===== config.mk =====
export PLATFORM = ihp-sg13g2
export DESIGN_NAME = jtag_vdr_mc
export DESIGN_NICKNAME = d
export VERILOG_FILES = /design/src/rtl/jtag_vdr_pkg.sv /design/src/rtl/jtag_vdr_chan.sv /design/src/rtl/jtag_vdr_mc.sv
export SDC_FILE = /design/constraint.sdc
export NUM_CORES = 1
export LEC_CHECK = 0
export ABC_AREA = 1
export BUFFER_PORTS_ARGS = -buffer_cell sg13g2_buf_2
export CORE_UTILIZATION = 56
export DETAILED_ROUTE_END_ITERATION = 8
export GPL_TIMING_DRIVEN = 0
export PLACE_DENSITY = 0.83
export SLEW_MARGIN = 40
export SYNTH_ARGS = -nofsm -noshare
export SYNTH_HDL_FRONTEND = slang
export SYNTH_SLANG_ARGS = --single-unit

===== constraint.sdc =====
create_clock -name tck -period 2.6 [get_ports tck]
set_input_delay 0.26 -clock tck [delete_from_list [all_inputs] [get_ports tck]]
set_output_delay 0.26 -clock tck [all_outputs]
set_load 0.01 [all_outputs]

===== src/rtl/jtag_vdr_pkg.sv =====
`default_nettype none
// ============================================================================
// Module  : jtag_vdr_pkg
// Purpose : Selection-code map and decode helpers for the multi-channel
//           virtual-JTAG data register.
//           Fixed codes: 0 IDENT, 1 FLAGS, 2 UART, 3 BYPASS.
//           Channel c occupies codes SEL_CH_BASE+4c .. SEL_CH_BASE+4c+3
//           in the order RADDR, WADDR, RDATA, WDATA.
// Revision: 1.0 - initial release
// ============================================================================
package jtag_vdr_pkg;

    localparam int unsigned SEL_IDENT   = 0;
    localparam int unsigned SEL_FLAGS   = 1;
    localparam int unsigned SEL_UART    = 2;
    localparam int unsigned SEL_BYPASS  = 3;
    localparam int unsigned SEL_CH_BASE = SEL_BYPASS + 1;
    localparam int unsigned SEL_CH_SPAN = 4;

    // Enum values double as the per-channel code offsets.
    typedef enum logic [1:0] {
        KIND_RADDR = 2'd0,
        KIND_WADDR = 2'd1,
        KIND_RDATA = 2'd2,
        KIND_WDATA = 2'd3
    } sel_kind_e;

    // Channel index of a channel code; meaningless for fixed codes.
    function automatic logic [31:0] sel_ch(input logic [31:0] code);
        return (code - SEL_CH_BASE) / SEL_CH_SPAN;
    endfunction

    // Register kind of a channel code; meaningless for fixed codes.
    function automatic sel_kind_e sel_kind(input logic [31:0] code);
        return sel_kind_e'(2'(code - SEL_CH_BASE));
    endfunction

endpackage
`default_nettype wire


===== src/rtl/jtag_vdr_chan.sv =====
`default_nettype none
// ============================================================================
// Module  : jtag_vdr_chan
// Purpose : One RAM channel: read/write address pointers, their delayed
//           auto-increment pipelines and the one-tck write strobe.
// Ports   : clk, rst            - clock, synchronous active-high reset
//           i_vdr               - DR contents, source for pointer loads
//           i_raddr_load/i_waddr_load - pointer load (Update-DR)
//           i_rinc_sched        - schedule a read-pointer increment
//           i_word_done         - a full write word has been shifted in
//           o_raddr/o_waddr     - pointers
//           o_wram_enable       - write strobe
//           o_word_done         - registered word-done (latches wdata)
// Revision: 1.0 - initial release
// ============================================================================
module jtag_vdr_chan
    import jtag_vdr_pkg::*;
#(
    parameter int unsigned DR_LENGTH = 32,
    parameter int unsigned STRIDE    = 1
) (
    input  logic                 clk,
    input  logic                 rst,
    input  logic [DR_LENGTH-1:0] i_vdr,
    input  logic                 i_raddr_load,
    input  logic                 i_waddr_load,
    input  logic                 i_rinc_sched,
    input  logic                 i_word_done,
    output logic [DR_LENGTH-1:0] o_raddr,
    output logic [DR_LENGTH-1:0] o_waddr,
    output logic                 o_wram_enable,
    output logic                 o_word_done
);

    localparam logic [DR_LENGTH-1:0] STEP = DR_LENGTH'(STRIDE);

    logic [DR_LENGTH-1:0] raddr_q, raddr_d;
    logic [DR_LENGTH-1:0] waddr_q, waddr_d;
    logic                 rinc_q, rinc_d;
    logic                 word_done_q, word_done_d;
    logic                 strobe_q, strobe_d;
    logic                 winc_q, winc_d;

    always_comb begin
        // A pointer load in the scheduling cycle cancels the increment;
        // a load in the apply cycle simply takes priority below.
        rinc_d      = i_rinc_sched & ~i_raddr_load;
        word_done_d = i_word_done;
        strobe_d    = word_done_q;
        winc_d      = word_done_q & ~i_waddr_load;

        raddr_d = raddr_q;
        if (i_raddr_load) begin
            raddr_d = i_vdr;
        end else if (rinc_q) begin
            raddr_d = raddr_q + STEP;
        end

        // winc_q is coincident with the strobe, so the write uses the old
        // address and the pointer advances at the end of that cycle.
        waddr_d = waddr_q;
        if (i_waddr_load) begin
            waddr_d = i_vdr;
        end else if (winc_q) begin
            waddr_d = waddr_q + STEP;
        end
    end

    always_ff @(posedge clk) begin
        if (rst) begin
            raddr_q     <= '0;
            waddr_q     <= '0;
            rinc_q      <= 1'b0;
            word_done_q <= 1'b0;
            strobe_q    <= 1'b0;
            winc_q      <= 1'b0;
        end else begin
            raddr_q     <= raddr_d;
            waddr_q     <= waddr_d;
            rinc_q      <= rinc_d;
            word_done_q <= word_done_d;
            strobe_q    <= strobe_d;
            winc_q      <= winc_d;
        end
    end

    assign o_raddr       = raddr_q;
    assign o_waddr       = waddr_q;
    assign o_wram_enable = strobe_q;
    assign o_word_done   = word_done_q;

endmodule
`default_nettype wire


===== src/rtl/jtag_vdr_mc.sv =====
`default_nettype none
// ============================================================================
// Module  : jtag_vdr_mc
// Purpose : Multi-channel virtual-JTAG data register with streaming RAM
//           reads and writes, IDENT/FLAGS/UART registers and BYPASS.
// Ports   : tck, reset (sync, active high); tdi/vdr_tdo serial path;
//           capture_dr/shift_dr/update_dr TAP strobes; ir_sel decoded IR;
//           rdata_in/raddr_out/waddr_out/wram_enable per-channel RAM side;
//           wdata_out shared write data; flags_out; uart_state, jtag_tx_out,
//           jtag_tx_valid UART side.
// Revision: 1.0 - initial release
// ============================================================================
module jtag_vdr_mc
    import jtag_vdr_pkg::*;
#(
    parameter int unsigned DR_LENGTH  = 32,
    parameter int unsigned NUM_CH     = 2,
    parameter int unsigned STRIDE     = 1,
    parameter logic [31:0] IDENT      = 32'h97d2f9d1,
    parameter logic [31:0] FLAGS_INIT = 32'h99,
    parameter int unsigned SEL_W      = 6
) (
    input  logic                        tck,
    input  logic                        reset,
    input  logic                        tdi,
    output logic                        vdr_tdo,
    input  logic                        capture_dr,
    input  logic                        shift_dr,
    input  logic                        update_dr,
    input  logic [SEL_W-1:0]            ir_sel,
    input  logic [NUM_CH*DR_LENGTH-1:0] rdata_in,
    input  logic [DR_LENGTH-1:0]        uart_state,
    output logic [NUM_CH*DR_LENGTH-1:0] raddr_out,
    output logic [NUM_CH*DR_LENGTH-1:0] waddr_out,
    output logic [DR_LENGTH-1:0]        wdata_out,
    output logic [NUM_CH-1:0]           wram_enable,
    output logic [DR_LENGTH-1:0]        flags_out,
    output logic [DR_LENGTH-1:0]        jtag_tx_out,
    output logic                        jtag_tx_valid
);

    localparam int unsigned          CNT_W     = $clog2(DR_LENGTH);
    localparam logic [CNT_W-1:0]     CNT_LAST  = CNT_W'(DR_LENGTH - 1);
    localparam logic [DR_LENGTH-1:0] IDENT_EXT = DR_LENGTH'(IDENT);
    localparam logic [DR_LENGTH-1:0] FLAGS_RST = DR_LENGTH'(FLAGS_INIT);

    logic [31:0]          sel_code;
    logic [31:0]          ch_idx;
    sel_kind_e            kind;
    logic                 in_ch;
    logic                 is_ident, is_flags, is_uart;
    logic [NUM_CH-1:0]    sel_raddr, sel_waddr, sel_rdata, sel_wdata;
    logic [NUM_CH-1:0]    word_done;
    logic                 any_rdata, any_stream, cnt_last;
    logic [DR_LENGTH-1:0] rdata_sel;

    logic [DR_LENGTH-1:0] vdr_q, vdr_d;
    logic [CNT_W-1:0]     cnt_q, cnt_d;
    logic [DR_LENGTH-1:0] flags_q, flags_d;
    logic [DR_LENGTH-1:0] wdata_q, wdata_d;
    logic [DR_LENGTH-1:0] tx_q, tx_d;
    logic                 tx_valid_q, tx_valid_d;

    assign sel_code = 32'(ir_sel);
    assign ch_idx   = sel_ch(sel_code);
    assign kind     = sel_kind(sel_code);
    // Codes past the last channel fall through every decode: BYPASS.
    assign in_ch    = (sel_code >= SEL_CH_BASE) &&
                      (sel_code <  SEL_CH_BASE + SEL_CH_SPAN * NUM_CH);
    assign is_ident = (sel_code == SEL_IDENT);
    assign is_flags = (sel_code == SEL_FLAGS);
    assign is_uart  = (sel_code == SEL_UART);
    assign cnt_last = (cnt_q == CNT_LAST);

    for (genvar c = 0; c < NUM_CH; c++) begin : g_ch
        logic hit;
        assign hit          = in_ch && (ch_idx == 32'(c));
        assign sel_raddr[c] = hit && (kind == KIND_RADDR);
        assign sel_waddr[c] = hit && (kind == KIND_WADDR);
        assign sel_rdata[c] = hit && (kind == KIND_RDATA);
        assign sel_wdata[c] = hit && (kind == KIND_WDATA);

        jtag_vdr_chan #(
            .DR_LENGTH (DR_LENGTH),
            .STRIDE    (STRIDE)
        ) u_chan (
            .clk           (tck),
            .rst           (reset),
            .i_vdr         (vdr_q),
            .i_raddr_load  (update_dr & sel_raddr[c]),
            .i_waddr_load  (update_dr & sel_waddr[c]),
            .i_rinc_sched  (sel_rdata[c] & (capture_dr | (shift_dr & cnt_last))),
            .i_word_done   (sel_wdata[c] & shift_dr & cnt_last),
            .o_raddr       (raddr_out[c*DR_LENGTH +: DR_LENGTH]),
            .o_waddr       (waddr_out[c*DR_LENGTH +: DR_LENGTH]),
            .o_wram_enable (wram_enable[c]),
            .o_word_done   (word_done[c])
        );
    end

    assign any_rdata  = |sel_rdata;
    assign any_stream = |(sel_rdata | sel_wdata);

    always_comb begin
        rdata_sel = '0;
        for (int unsigned i = 0; i < NUM_CH; i++) begin
            if (sel_rdata[i]) begin
                rdata_sel = rdata_in[i*DR_LENGTH +: DR_LENGTH];
            end
        end
    end

    always_comb begin
        vdr_d = vdr_q;
        if (capture_dr) begin
            if (is_ident) begin
                vdr_d = IDENT_EXT;
            end else if (is_uart) begin
                vdr_d = uart_state;
            end else if (any_rdata) begin
                vdr_d = rdata_sel;
            end
        end else if (shift_dr) begin
            // Last bit of a streaming read word reloads the next word;
            // the tdi bit of that shift is dropped.
            if (any_rdata && cnt_last) begin
                vdr_d = rdata_sel;
            end else begin
                vdr_d = {tdi, vdr_q[DR_LENGTH-1:1]};
            end
        end

        cnt_d = cnt_q;
        if (capture_dr || !any_stream) begin
            cnt_d = '0;
        end else if (shift_dr) begin
            cnt_d = cnt_last ? '0 : cnt_q + CNT_W'(1);
        end

        // Only one channel can be in WDATA at a time, but a word_done from
        // a previous selection still latches the data it was shifted with.
        wdata_d    = (|word_done) ? vdr_q : wdata_q;
        flags_d    = (update_dr && is_flags) ? vdr_q : flags_q;
        tx_d       = (update_dr && is_uart)  ? vdr_q : tx_q;
        tx_valid_d = update_dr && is_uart;
    end

    always_ff @(posedge tck) begin
        if (reset) begin
            vdr_q      <= '0;
            cnt_q      <= '0;
            flags_q    <= FLAGS_RST;
            wdata_q    <= '0;
            tx_q       <= '0;
            tx_valid_q <= 1'b0;
        end else begin
            vdr_q      <= vdr_d;
            cnt_q      <= cnt_d;
            flags_q    <= flags_d;
            wdata_q    <= wdata_d;
            tx_q       <= tx_d;
            tx_valid_q <= tx_valid_d;
        end
    end

    assign vdr_tdo       = vdr_q[0];
    assign wdata_out     = wdata_q;
    assign flags_out     = flags_q;
    assign jtag_tx_out   = tx_q;
    assign jtag_tx_valid = tx_valid_q;

endmodule
`default_nettype wire


==> results of run 1 <==
[flip-flops by register name, summed over array words and instances, names as in the netlist]
register / cells
cnt_q: 5
flags_out: 32
g_ch.u_chan.o_raddr: 64
g_ch.u_chan.o_waddr: 64
g_ch.u_chan.o_word_done: 2
g_ch.u_chan.o_wram_enable: 2
g_ch.u_chan.rinc_q: 2
g_ch.u_chan.winc_q: 2
jtag_tx_out: 32
jtag_tx_valid: 1
vdr_q: 32
wdata_out: 32
[final timing paths]
kind / from / endpoint / cells past startpoint
hold reg to reg: g_ch[1].u_chan.o_word_done / g_ch[1].u_chan.o_wram_enable / 1
hold / removal: ir_sel[0] / g_ch[0].u_chan.o_word_done / 3
setup / recovery: g_ch[0].u_chan.o_waddr[0] / g_ch[0].u_chan.o_waddr[31] / 19
setup reg to reg: g_ch[0].u_chan.o_waddr[0] / g_ch[0].u_chan.o_waddr[31] / 19
[power breakdown]
part | switching (uW) | internal, uW
clock network | 1310 | 2480
registers | 11.9 | 5680
logic | 360 | 130
[cell families (layout without fill, tap and decap cells)]
family / after synthesis / count (layout) / share of synthesized area [%]
compound gates: 589 / 589 / 22.80
simple gates: 434 / 434 / 14.74
buf+inv: 356 / 917 / 9.233
flops: 270 / 270 / 51.30
xor+xnor: 21 / 21 / 1.182
mux: 10 / 10 / 0.7038
other cells: 1 / 270 / 0.02815
[Yosys cell counts, drive strengths merged]
master / count / area, um2
nor3: 35 / 419.1
nand3b: 18 / 228.6
nor4: 3 / 32.66
nor2b: 18 / 170.6
a22oi: 126 / 1367
tiehi: 1 / 7.258
buf: 148 / 1246
a21oi: 254 / 2310
and2: 2 / 18.14
mux2: 10 / 181.4
a221oi: 55 / 798.3
xnor2: 14 / 203.2
a21o: 2 / 25.40
nor2: 107 / 802.0
dfrbpq: 270 / 13230
xor2: 7 / 101.6
o21ai: 152 / 1379
nand3: 77 / 698.5
inv: 208 / 1134
nand2: 122 / 929.0
nand2b: 35 / 317.5
nand4: 17 / 185.1
[critical path: cells and delay by family (launching register included)]
kind / cells / cell delay (ns)
simple gates: 14 / 1.70
flops: 1 / 0.20
buf+inv: 4 / 0.49
compound gates: 1 / 0.06
[per-layer routing]
layer   vias up  GRT usage (%)  part of all wire, %
Metal3     1115          26.13                   43
Metal4       28          3.011                   11
Metal5        -              0                 0.16
Metal2     7369          39.67                   45
Metal1     7446              -                    -
[per-stage QoR]
| step | setup TNS (ns) | cells |
|---|---|---|
| detailed placement | -2.318 | 2386 |
| global placement | -0.07265 | 2283 |
| finish | -0.001560 | 2511 |
| global route | -1.036 | 2511 |
| floorplan | 0 | 1950 |
| CTS | 0 | 2462 |
[cell type report]
cell class                      count  area [um2]
Buffer                            148        1246
Multi-Input combinational cell   1054       10290
Fill cell                        1968       11080
Tie cell                          270        1960
Inverter                          208        1139
Timing Repair Buffer              511        4329
Sequential cell                   270       13240
Clock buffer                       49        2027
Clock inverter                      1       7.258
[repair_timing]
action	4_1_cts	5_1_grt
endpoints found under the setup margin	22	36
setup buffers	26	52
pin swaps	7	34
gates resized for setup	5	29
==> impl_results.md, run 1 <==
- Setup skew after layout: 0.01706 ns
- WP data required: about 2.8 ns
- CP Class: flop to flop
- Tap cells: 0
- Hold slack: between 0.15 and 0.2 ns
- Count of final hold-check violations: 0
- Yosys warns: 1
- First-pass GRT wire length: between 100 and 150 mm
- Post-route ant nets: 0
- Worst slew margin: 81.97%
- Failing checks: setup timing
- Hold crit path type: primary input to flop
- IO Pins: between 300 and 400
- Worst vdd ir: ~12 mV
- Post-place setup slack: -0.2249 ns
- Final WL: approximately 83 mm
- Total gr overflow: 0
- Die Span X: about 250 um
- Crit path arrival time: between 2 and 3 ns
- Detail Route Metal3 WL: 36.12 mm
- Detail Placement HPWL: 62.18 mm
- DR WL Metal4: ~9 mm
- Antenna fix cells: 0
- Pins over their fanout limit: 0
- Die ar.: ~62,000 um2
- Cell area after layout: 34,240 um2
- Antenna violations before repair: 0
- Worst-Skew Late Latency: around 0.32 ns
- MaxCap Viol Count: 0
- Post-synthesis sequential area ratio: 51.30%
- Rows: 56
- Peak Freq: just under 0.4 GHz
- DR vias/cell: 6.355
- CP max-delay cell: dfrbpq_2
- Root buffer cell: buf_8
- R2r setup slk: -0.002 ns
- Clock Sinks: 270
- Unrepaired setup endpoints after global routing: true
- Final setup violation count: 1
- Clock slew at reported path FFs: 0.03 ns
- Routed WL per cell: 33.14 um
- Initial Utilization: about 57%
- Max incr delay on CP: 0.20 ns
- Syn Inst Count: 1,681
- Cell Area, Placed: ~32,000 um2
- Largest net degree at the start of global routing: 11
- CORE AREA: approximately 45,000 um2
- Most frequent cells in the layout: buf_2, buf_1, tiehi
- P_leak: 0.9067 uW
- Pwr per Cell Area: between 200 and 300 nW/um2
- #FFs+latches synth: 270
- Iter 0 DRT Violations: around 1,500
- Post-Route Utilization: about three quarters
- Crit path cell chain: nand2_2 -> nor3_2 -> nand4_1 -> buf_2 -> nor3_2 -> nand4_1 -> nor3_2 -> nand4_1 -> buf_2 -> nor3_2 -> nand3_1 -> nor3_2 -> nand3_1 -> buf_2 -> nor3_2 -> buf_1 -> nand3_1 -> nand3_1 -> a21oi_1
- Worst-margin pin slew: ~0.45 ns
- Layout area overhead: 32.77%
- Slew Limit Fails: 0
- Die height: between 200 and 250 um
- CTS H-tree lvls: 3
- Outcome: finished, violations left
- Wire length on Metal2: ~38 mm
- Number of global-route vias before repair: approximately 15,000
- CP Max Fanout: 5
- Final worst slack: -0.001560 ns
- Avg Cell Area, Syn: approximately 15 um2
- Netlist Area Pre-Place: 25,790 um2
- Fin crit share: 100.1%
- Critical Path End Type: flop
- Post-synth cell types: 31
- Routability cong.: between 0.5 and 0.6
- TritonCTS Buffers: 43
- Vias: between 15,000 and 20,000
- Hold_buf cts: 0
- Share of post-route cells with drive strength above 1: between 10% and 20%
- Most common cell after layout, fill and taps aside: buf_2
- Total track usage: roughly 17%
- CTS Buffer Depth: 3
- # DRC: 0
- 1st-pass router iterations: 6
- Startpoint types: flop
- Final net count: about 2,600
- Min cycle time layout: roughly 2.6 ns
- Port bufs: 333
- Critical path's most frequent cell: nor3_2
- Pwr Total: 9976 uW
- CTS tree: done
Power figures use the tool's default switching activity.
==> inputs of run 2 (changes only) <==
- ABC_AREA: 1 -> default
==> run 2 against run 1 <==
The run now ends clean. Wire length down 8.0%. Combinational power down 3%. Critical endpoint is now g_ch[1].u_chan.o_waddr[30]. Clock power about the same. Register-to-register slack better by 0.77 ns.
==> impl_results.md, run 2 <==
- Final net count: between 2,000 and 2,500
- CP Class: primary input to flop
- Share of post-route cells with drive strength above 1: 17.36%
- Port bufs: ~330
- Post-synthesis sequential area ratio: 50.57%
- WP data required: roughly 2.8 ns
- Comb power frac: 4.8%
- Startpoint types: primary input
- PostCTS Resize Cnt: 0
- Synth top area cells: dfrbpq_1, a21oi_1, nand2_1, xor2_1, buf_1
- Die ar.: 63,060 um2
- Worst vdd ir: 12.78 mV
- Outcome: finished, final reports clean
- IO Pins: roughly 340
- Tap cells: 0
- Initial Utilization: ~57%
- Final setup violation count: 0
- Inst Count DP: between 2,000 and 2,500
- Synth area leader: dfrbpq_1
- CTS Buffer Depth: 3
- Peak Freq: 0.5278 GHz
- Routed WL per cell: ~32 um
- Number of global-route vias before repair: approximately 14,000
- Die Span X: around 250 um
- Antenna violations before repair: 0
- Hold_buf cts: 0
- Clock Sinks: 270
- Critical Path End Type: flop
- Post-Route Utilization: 74.34%
- Crit path cell chain: buf_2 -> buf_2 -> buf_1 -> nor3_1 -> nand4_1 -> buf_1 -> buf_1 -> buf_1 -> buf_1 -> o21ai_1 -> a21oi_1
- Seq pwr share: 57.3%
- 1st-pass router iterations: 4
- Most frequent cells in the layout: buf_2, dfrbpq_1, tiehi
- Die height: about 250 um
- Pwr Total: 9938 uW
- # DRC: 0
- Yosys warns: 1
- Crit path arrival time: 2.07 ns
- Iter 0 DRT Violations: 1,316
- Routability cong.: between 0.6 and 0.7
- CP max-delay cell: nand4_1
- NetSw: 1636 uW
- Unrepaired setup endpoints after global routing: false
- Most common cell after layout, fill and taps aside: buf_2
- CTS H-tree lvls: 3
- Worst-margin pin slew: between 0.5 and 0.6 ns
- Layout area overhead: 29.67%
- Syn Inst Count: around 1,600
- Internal power: about 8300 uW
- Hold crit path type: primary input to flop
- #FFs+latches synth: 270
- Worst-Skew Late Latency: 0.31 ns
- Worst slew margin: 78.39%
- Avg Cell Area, Syn: 16.12 um2
- Fillers: 2,079
- Setup skew after layout: between 0.009 and 0.01 ns
- Post-synth cell types: 33
- Most numerous cell in the Yosys netlist: dfrbpq_1
- Total track usage: 15.60%
- Post CTS Setup Buffer Count: 0
- Multi-input logic area: 11,360 um2
- Worst Path Buf+Inv: 7
- Critical path's most frequent cell: buf_1
- Largest net degree at the start of global routing: 11
- DR vias/cell: a little over 6
- MaxCap Viol Count: 0
- Min cycle time layout: between 1.5 and 2 ns
- Count of final hold-check violations: 0
- Seq. cell area: 13,230 um2
- Total gr overflow: 0
- Pwr per Cell Area: 293.0 nW/um2
- Root buffer cell: buf_8
- Pins over their fanout limit: 0
- CTS tree: done
- Detail Placement HPWL: 58.59 mm
- Switching part of the total: 16.46%
- CORE AREA: ~46,000 um2
- Post-Layout Cell Count: between 2,000 and 2,500
- Max incr delay on CP: approximately 0.36 ns
- Hold slack: ~0.18 ns
- Slew Limit Fails: 0
- Top cell type's share of synthesized area: between 50 and 60%
- Delay-heaviest family, CP: buffers and inverters
- Clock power frac: 37.9%
- CP Max Fanout: 8
- Rows: 56
- Antenna fix cells: 0
- Post-route ant nets: 0
- Post-synth top flop: dfrbpq_1
- Final WL: roughly 77 mm
- Final setup TNS: 0 ns
- Vias: between 10,000 and 15,000
- Clock slew at reported path FFs: approximately 0.030 ns
- Netlist Area Pre-Place: roughly 26,000 um2
- Fin crit share: 72.87%
- P_leak: just over 0.9 uW
- Synth top cells by count: dfrbpq_1, nand2_1, a21oi_1, buf_1, o21ai_1
- First-pass GRT wire length: about 110 mm
- TritonCTS Buffers: 43
-- run 2: cell types whose count changed after synthesis, sizes merged, moves of 24 or more --
| cell | before | now |
|---|---|---|
| o21ai | 152 | 92 |
| a21oi | 254 | 220 |
| xnor2 | 14 | 43 |
| and3 | 0 | 24 |
| nand2b | 35 | 5 |
| a22oi | 126 | 32 |
| inv | 208 | 49 |
| xor2 | 7 | 80 |
| nand4 | 17 | 65 |
| nand2 | 122 | 226 |
-- run 2: metal layers --
metal	vias to the layer above	routed length, um	part of all wire (%)	track usage, %
Metal5	-	101	0.13	0
Metal1	7091	-	-	-
Metal4	14	5321	7.0	1.108
Metal3	715	34600	45	25.08
Metal2	6986	36540	48	37.49
-- run 2: power groups by stage --
stage          registers [uW]  clock network [uW]  logic [uW]
4_1_cts                  5690                3760         461
2_1_floorplan            5740                   0         227
6_report                 5690                3770         476
5_1_grt                  5690                3900         520
3_5_place_dp             5740                   0         458
3_3_place_gp             5740                   0         430
-- run 2: logic make-up after synthesis --
family                 count (synthesis)  synth area share (%)
buffers and inverters                218                 5.966
AND/OR/NAND/NOR                      600                 20.30
multiplexers                          33                 2.289
AO/OA/AOI/OAI                        378                 14.02
XOR/XNOR                             123                 6.826
flip-flops                           270                 50.57
other                                  1               0.02775
-- run 2: path summary, 6_finish.rpt --
path | depth (start not counted) | to | start | slack, ns
min | 3 | vdr_q[15] | uart_state[15] | 0.18
max | 11 | g_ch[1].u_chan.o_waddr[30] | ir_sel[2] | 0.71
max reg2reg | 8 | g_ch[0].u_chan.o_raddr[30] | g_ch[0].u_chan.o_raddr[5] | 0.77
min reg2reg | 2 | flags_out[19] | flags_out[19] | 0.30
-- run 2: stage by stage --
| stage | cell area [um2] | setup slack, ns |
|---|---|---|
| finish | 33920 | 0.7054 |
| global route | 33920 | 0.6659 |
| CTS | 33900 | 0.8250 |
| detailed placement | 31870 | 0.5363 |
| global placement | 31120 | 0.8700 |
| floorplan | 28110 | 1.207 |
-- run 2: worst register-to-register path, stage delays in order (launching register included) --
cell	delay, ns
dfrbpq_1	0.24
nand4_1	0.13
buf_2	0.14
nor4_2	0.42
buf_8	0.18
buf_1	0.18
nand4_1	0.17
xor2_1	0.14
a21oi_1	0.09
-- run 2: final cells by class --
| cell class | instances | share of cell area (%) |
|---|---|---|
| inverter | 49 | 0.7864 |
| tie | 270 | 5.778 |
| clock inverter | 1 | 0.02140 |
| timing repair buffer | 437 | 11.13 |
| multi-input combinational | 1134 | 33.50 |
| sequential | 270 | 39.00 |
| clock buffer | 49 | 5.975 |
| buffer | 169 | 3.814 |
==> inputs of run 3 (changes only) <==
- CORE_UTILIZATION: 56 -> 50
- PLACE_DENSITY: 0.83 -> 0.78
- clock period: 2.6 -> 1.5 ns (I/O delays scaled with it)
==> run 3 against run 2 <==
Cell count up 1.2%. Setup slack worse by 0.68 ns. Sequential share of layout area down 0.38 points. Clock-buffer cell count unchanged. Die area up 10%. Sequential power up 73%. Worst hold slack worse by 0.12 ns. Register-to-register slack worse by 0.70 ns. Clock skew up 0.0060 ns. Wire length up 3.6%. Highest routed layer unchanged.
==> impl_results.md, run 3 (synthesis results as in run 2) <==
- CP Max Fanout: 8
- IO Pins: 336
- Crit path arrival time: between 1.5 and 2 ns
- Final net count: between 2,000 and 3,000
- Critical Path End Type: flop
- Worst R2R Start: g_ch[0].u_chan.rinc_q
- Largest net degree at the start of global routing: 11
- Setup skew after layout: 0.01518 ns
- Hold slack: roughly 0.054 ns
- Outcome: finished, final reports clean
- CP Class: primary input to flop
- WP data required: ~1.7 ns
- Min cycle time layout: ~1.5 ns
- Worst slew margin: a little under 80%
- Multi-input logic area: 11,430 um2
- Layout area overhead: 31.13%
- TritonCTS Buffers: between 40 and 50
- Count of final hold-check violations: 0
- Tap cells: 0
- Seq. cell area: between 10,000 and 15,000 um2
- 1st-pass router iterations: 5
- Pins over their fanout limit: 0
- CORE AREA: approximately 52,000 um2
- Most frequent cells in the layout: buf_2, tiehi, dfrbpq_1
- DR vias/cell: approximately 6.2
- Post-Route Utilization: about 66%
- Post-route ant nets: 0
- Hold crit path type: primary input to flop
- Hold_buf cts: 0
- Fin crit share: a little over nine tenths
- Worst-margin pin slew: 0.5372 ns
- Die ar.: around 70,000 um2
- Die Span X: between 200 and 300 um
- Setup crit start: ir_sel[3]
- Final worst slack: roughly 0.030 ns
- Number of global-route vias before repair: approximately 14,000
- Vias: 14,820
- Antenna fix cells: 0
- Final WL: 79.34 mm
- Die height: roughly 260 um
- Hold Path Origin: uart_state[15]
- Clock slew at reported path FFs: about 0.03 ns
- Iter 0 DRT Violations: between 1,000 and 1,500
- # DRC: 0
- Worst-Skew Late Latency: 0.32 ns
- Routability cong.: just over 0.6
- Detail Placement HPWL: 60.97 mm
- P_leak: 1.280 uW
- Initial Utilization: 50.58%
- CTS H-tree lvls: 3
- Most common cell after layout, fill and taps aside: buf_2
- First-pass GRT wire length: 112.3 mm
- Port bufs: around 330
- CTS tree: done
- Startpoint types: primary input
- Peak Freq: between 0.6 and 0.7 GHz
- MaxCap Viol Count: 0
- Total gr overflow: 0
- Routed WL per cell: ~33 um
- Worst vdd ir: 10.54 mV
- CTS Buffer Depth: 3
- Pwr per Cell Area: 504.5 nW/um2
- Share of post-route cells with drive strength above 1: about a fifth
- Slew Limit Fails: 0
- Post-place setup slack: -0.4862 ns
- Rows: 60
- Total track usage: between 10% and 20%
- Root buffer cell: buf_8
- Antenna violations before repair: 0
- Final setup violation count: 0
- Fillers: roughly 2,600
- Clock Sinks: between 200 and 300
[run 3: timing repair]
item                                    in CTS  in global routing
resized for setup                           16                 36
endpoints found under the setup margin     105                136
setup buffers                                4                 26
pin swaps                                    4                 17
[run 3: metrics by stage]
| stage | setup TNS (ns) | area, um2 | instances | power (uW) |
|---|---|---|---|---|
| 2_1_floorplan | 0 | 28110 | 1892 | 10340 |
| 3_3_place_gp | -5.170 | 31120 | 2224 | 10700 |
| 3_5_place_dp | -57.96 | 31850 | 2325 | 10750 |
| 4_1_cts | 0 | 33960 | 2379 | 17230 |
| 5_1_grt | -0.02469 | 34300 | 2407 | 17600 |
| 6_report | 0 | 34300 | 2407 | 17300 |
[run 3: final timing paths]
check,to,slack (ns),cells past startpoint
worst max-delay path,jtag_tx_out[27],0.03,10
worst min-delay path,vdr_q[15],0.05,3
worst max register to register,g_ch[0].u_chan.o_raddr[20],0.07,7
worst min register to register,jtag_tx_out[14],0.29,2
[run 3: metal layers]
| layer | share of wire, % | track usage, % | vias up | routed length, um |
|---|---|---|---|---|
| Metal2 | 49 | 35.00 | 6972 | 38570 |
| Metal1 | - | - | 7150 | - |
| Metal4 | 6.4 | 1.005 | 4 | 5107 |
| Metal5 | 0.037 | 0 | - | 29 |
| Metal3 | 45 | 23.06 | 689 | 35630 |
[run 3: critical path, stage by stage]
cell	delay, ns
buf_4	0.06
buf_1	0.16
nor3_2	0.19
nor2b_2	0.21
and3_1	0.19
buf_1	0.18
buf_1	0.15
buf_1	0.18
nand2_1	0.10
a21oi_1	0.09
[run 3: report_power, final]
part	internal, uW	switching, uW
Sequential	9840	27.3
Clock	4300	2290
Combinational	250	590
Total	14400	2910
[run 3: cell type report]
class / count / share of cell area [%]
sequential: 270 / 38.62
multi-input combinational: 1134 / 33.31
timing repair buffer: 467 / 11.90
clock buffer: 49 / 5.909
tie: 270 / 5.713
buffer: 167 / 3.745
inverter: 49 / 0.7777
clock inverter: 1 / 0.02116
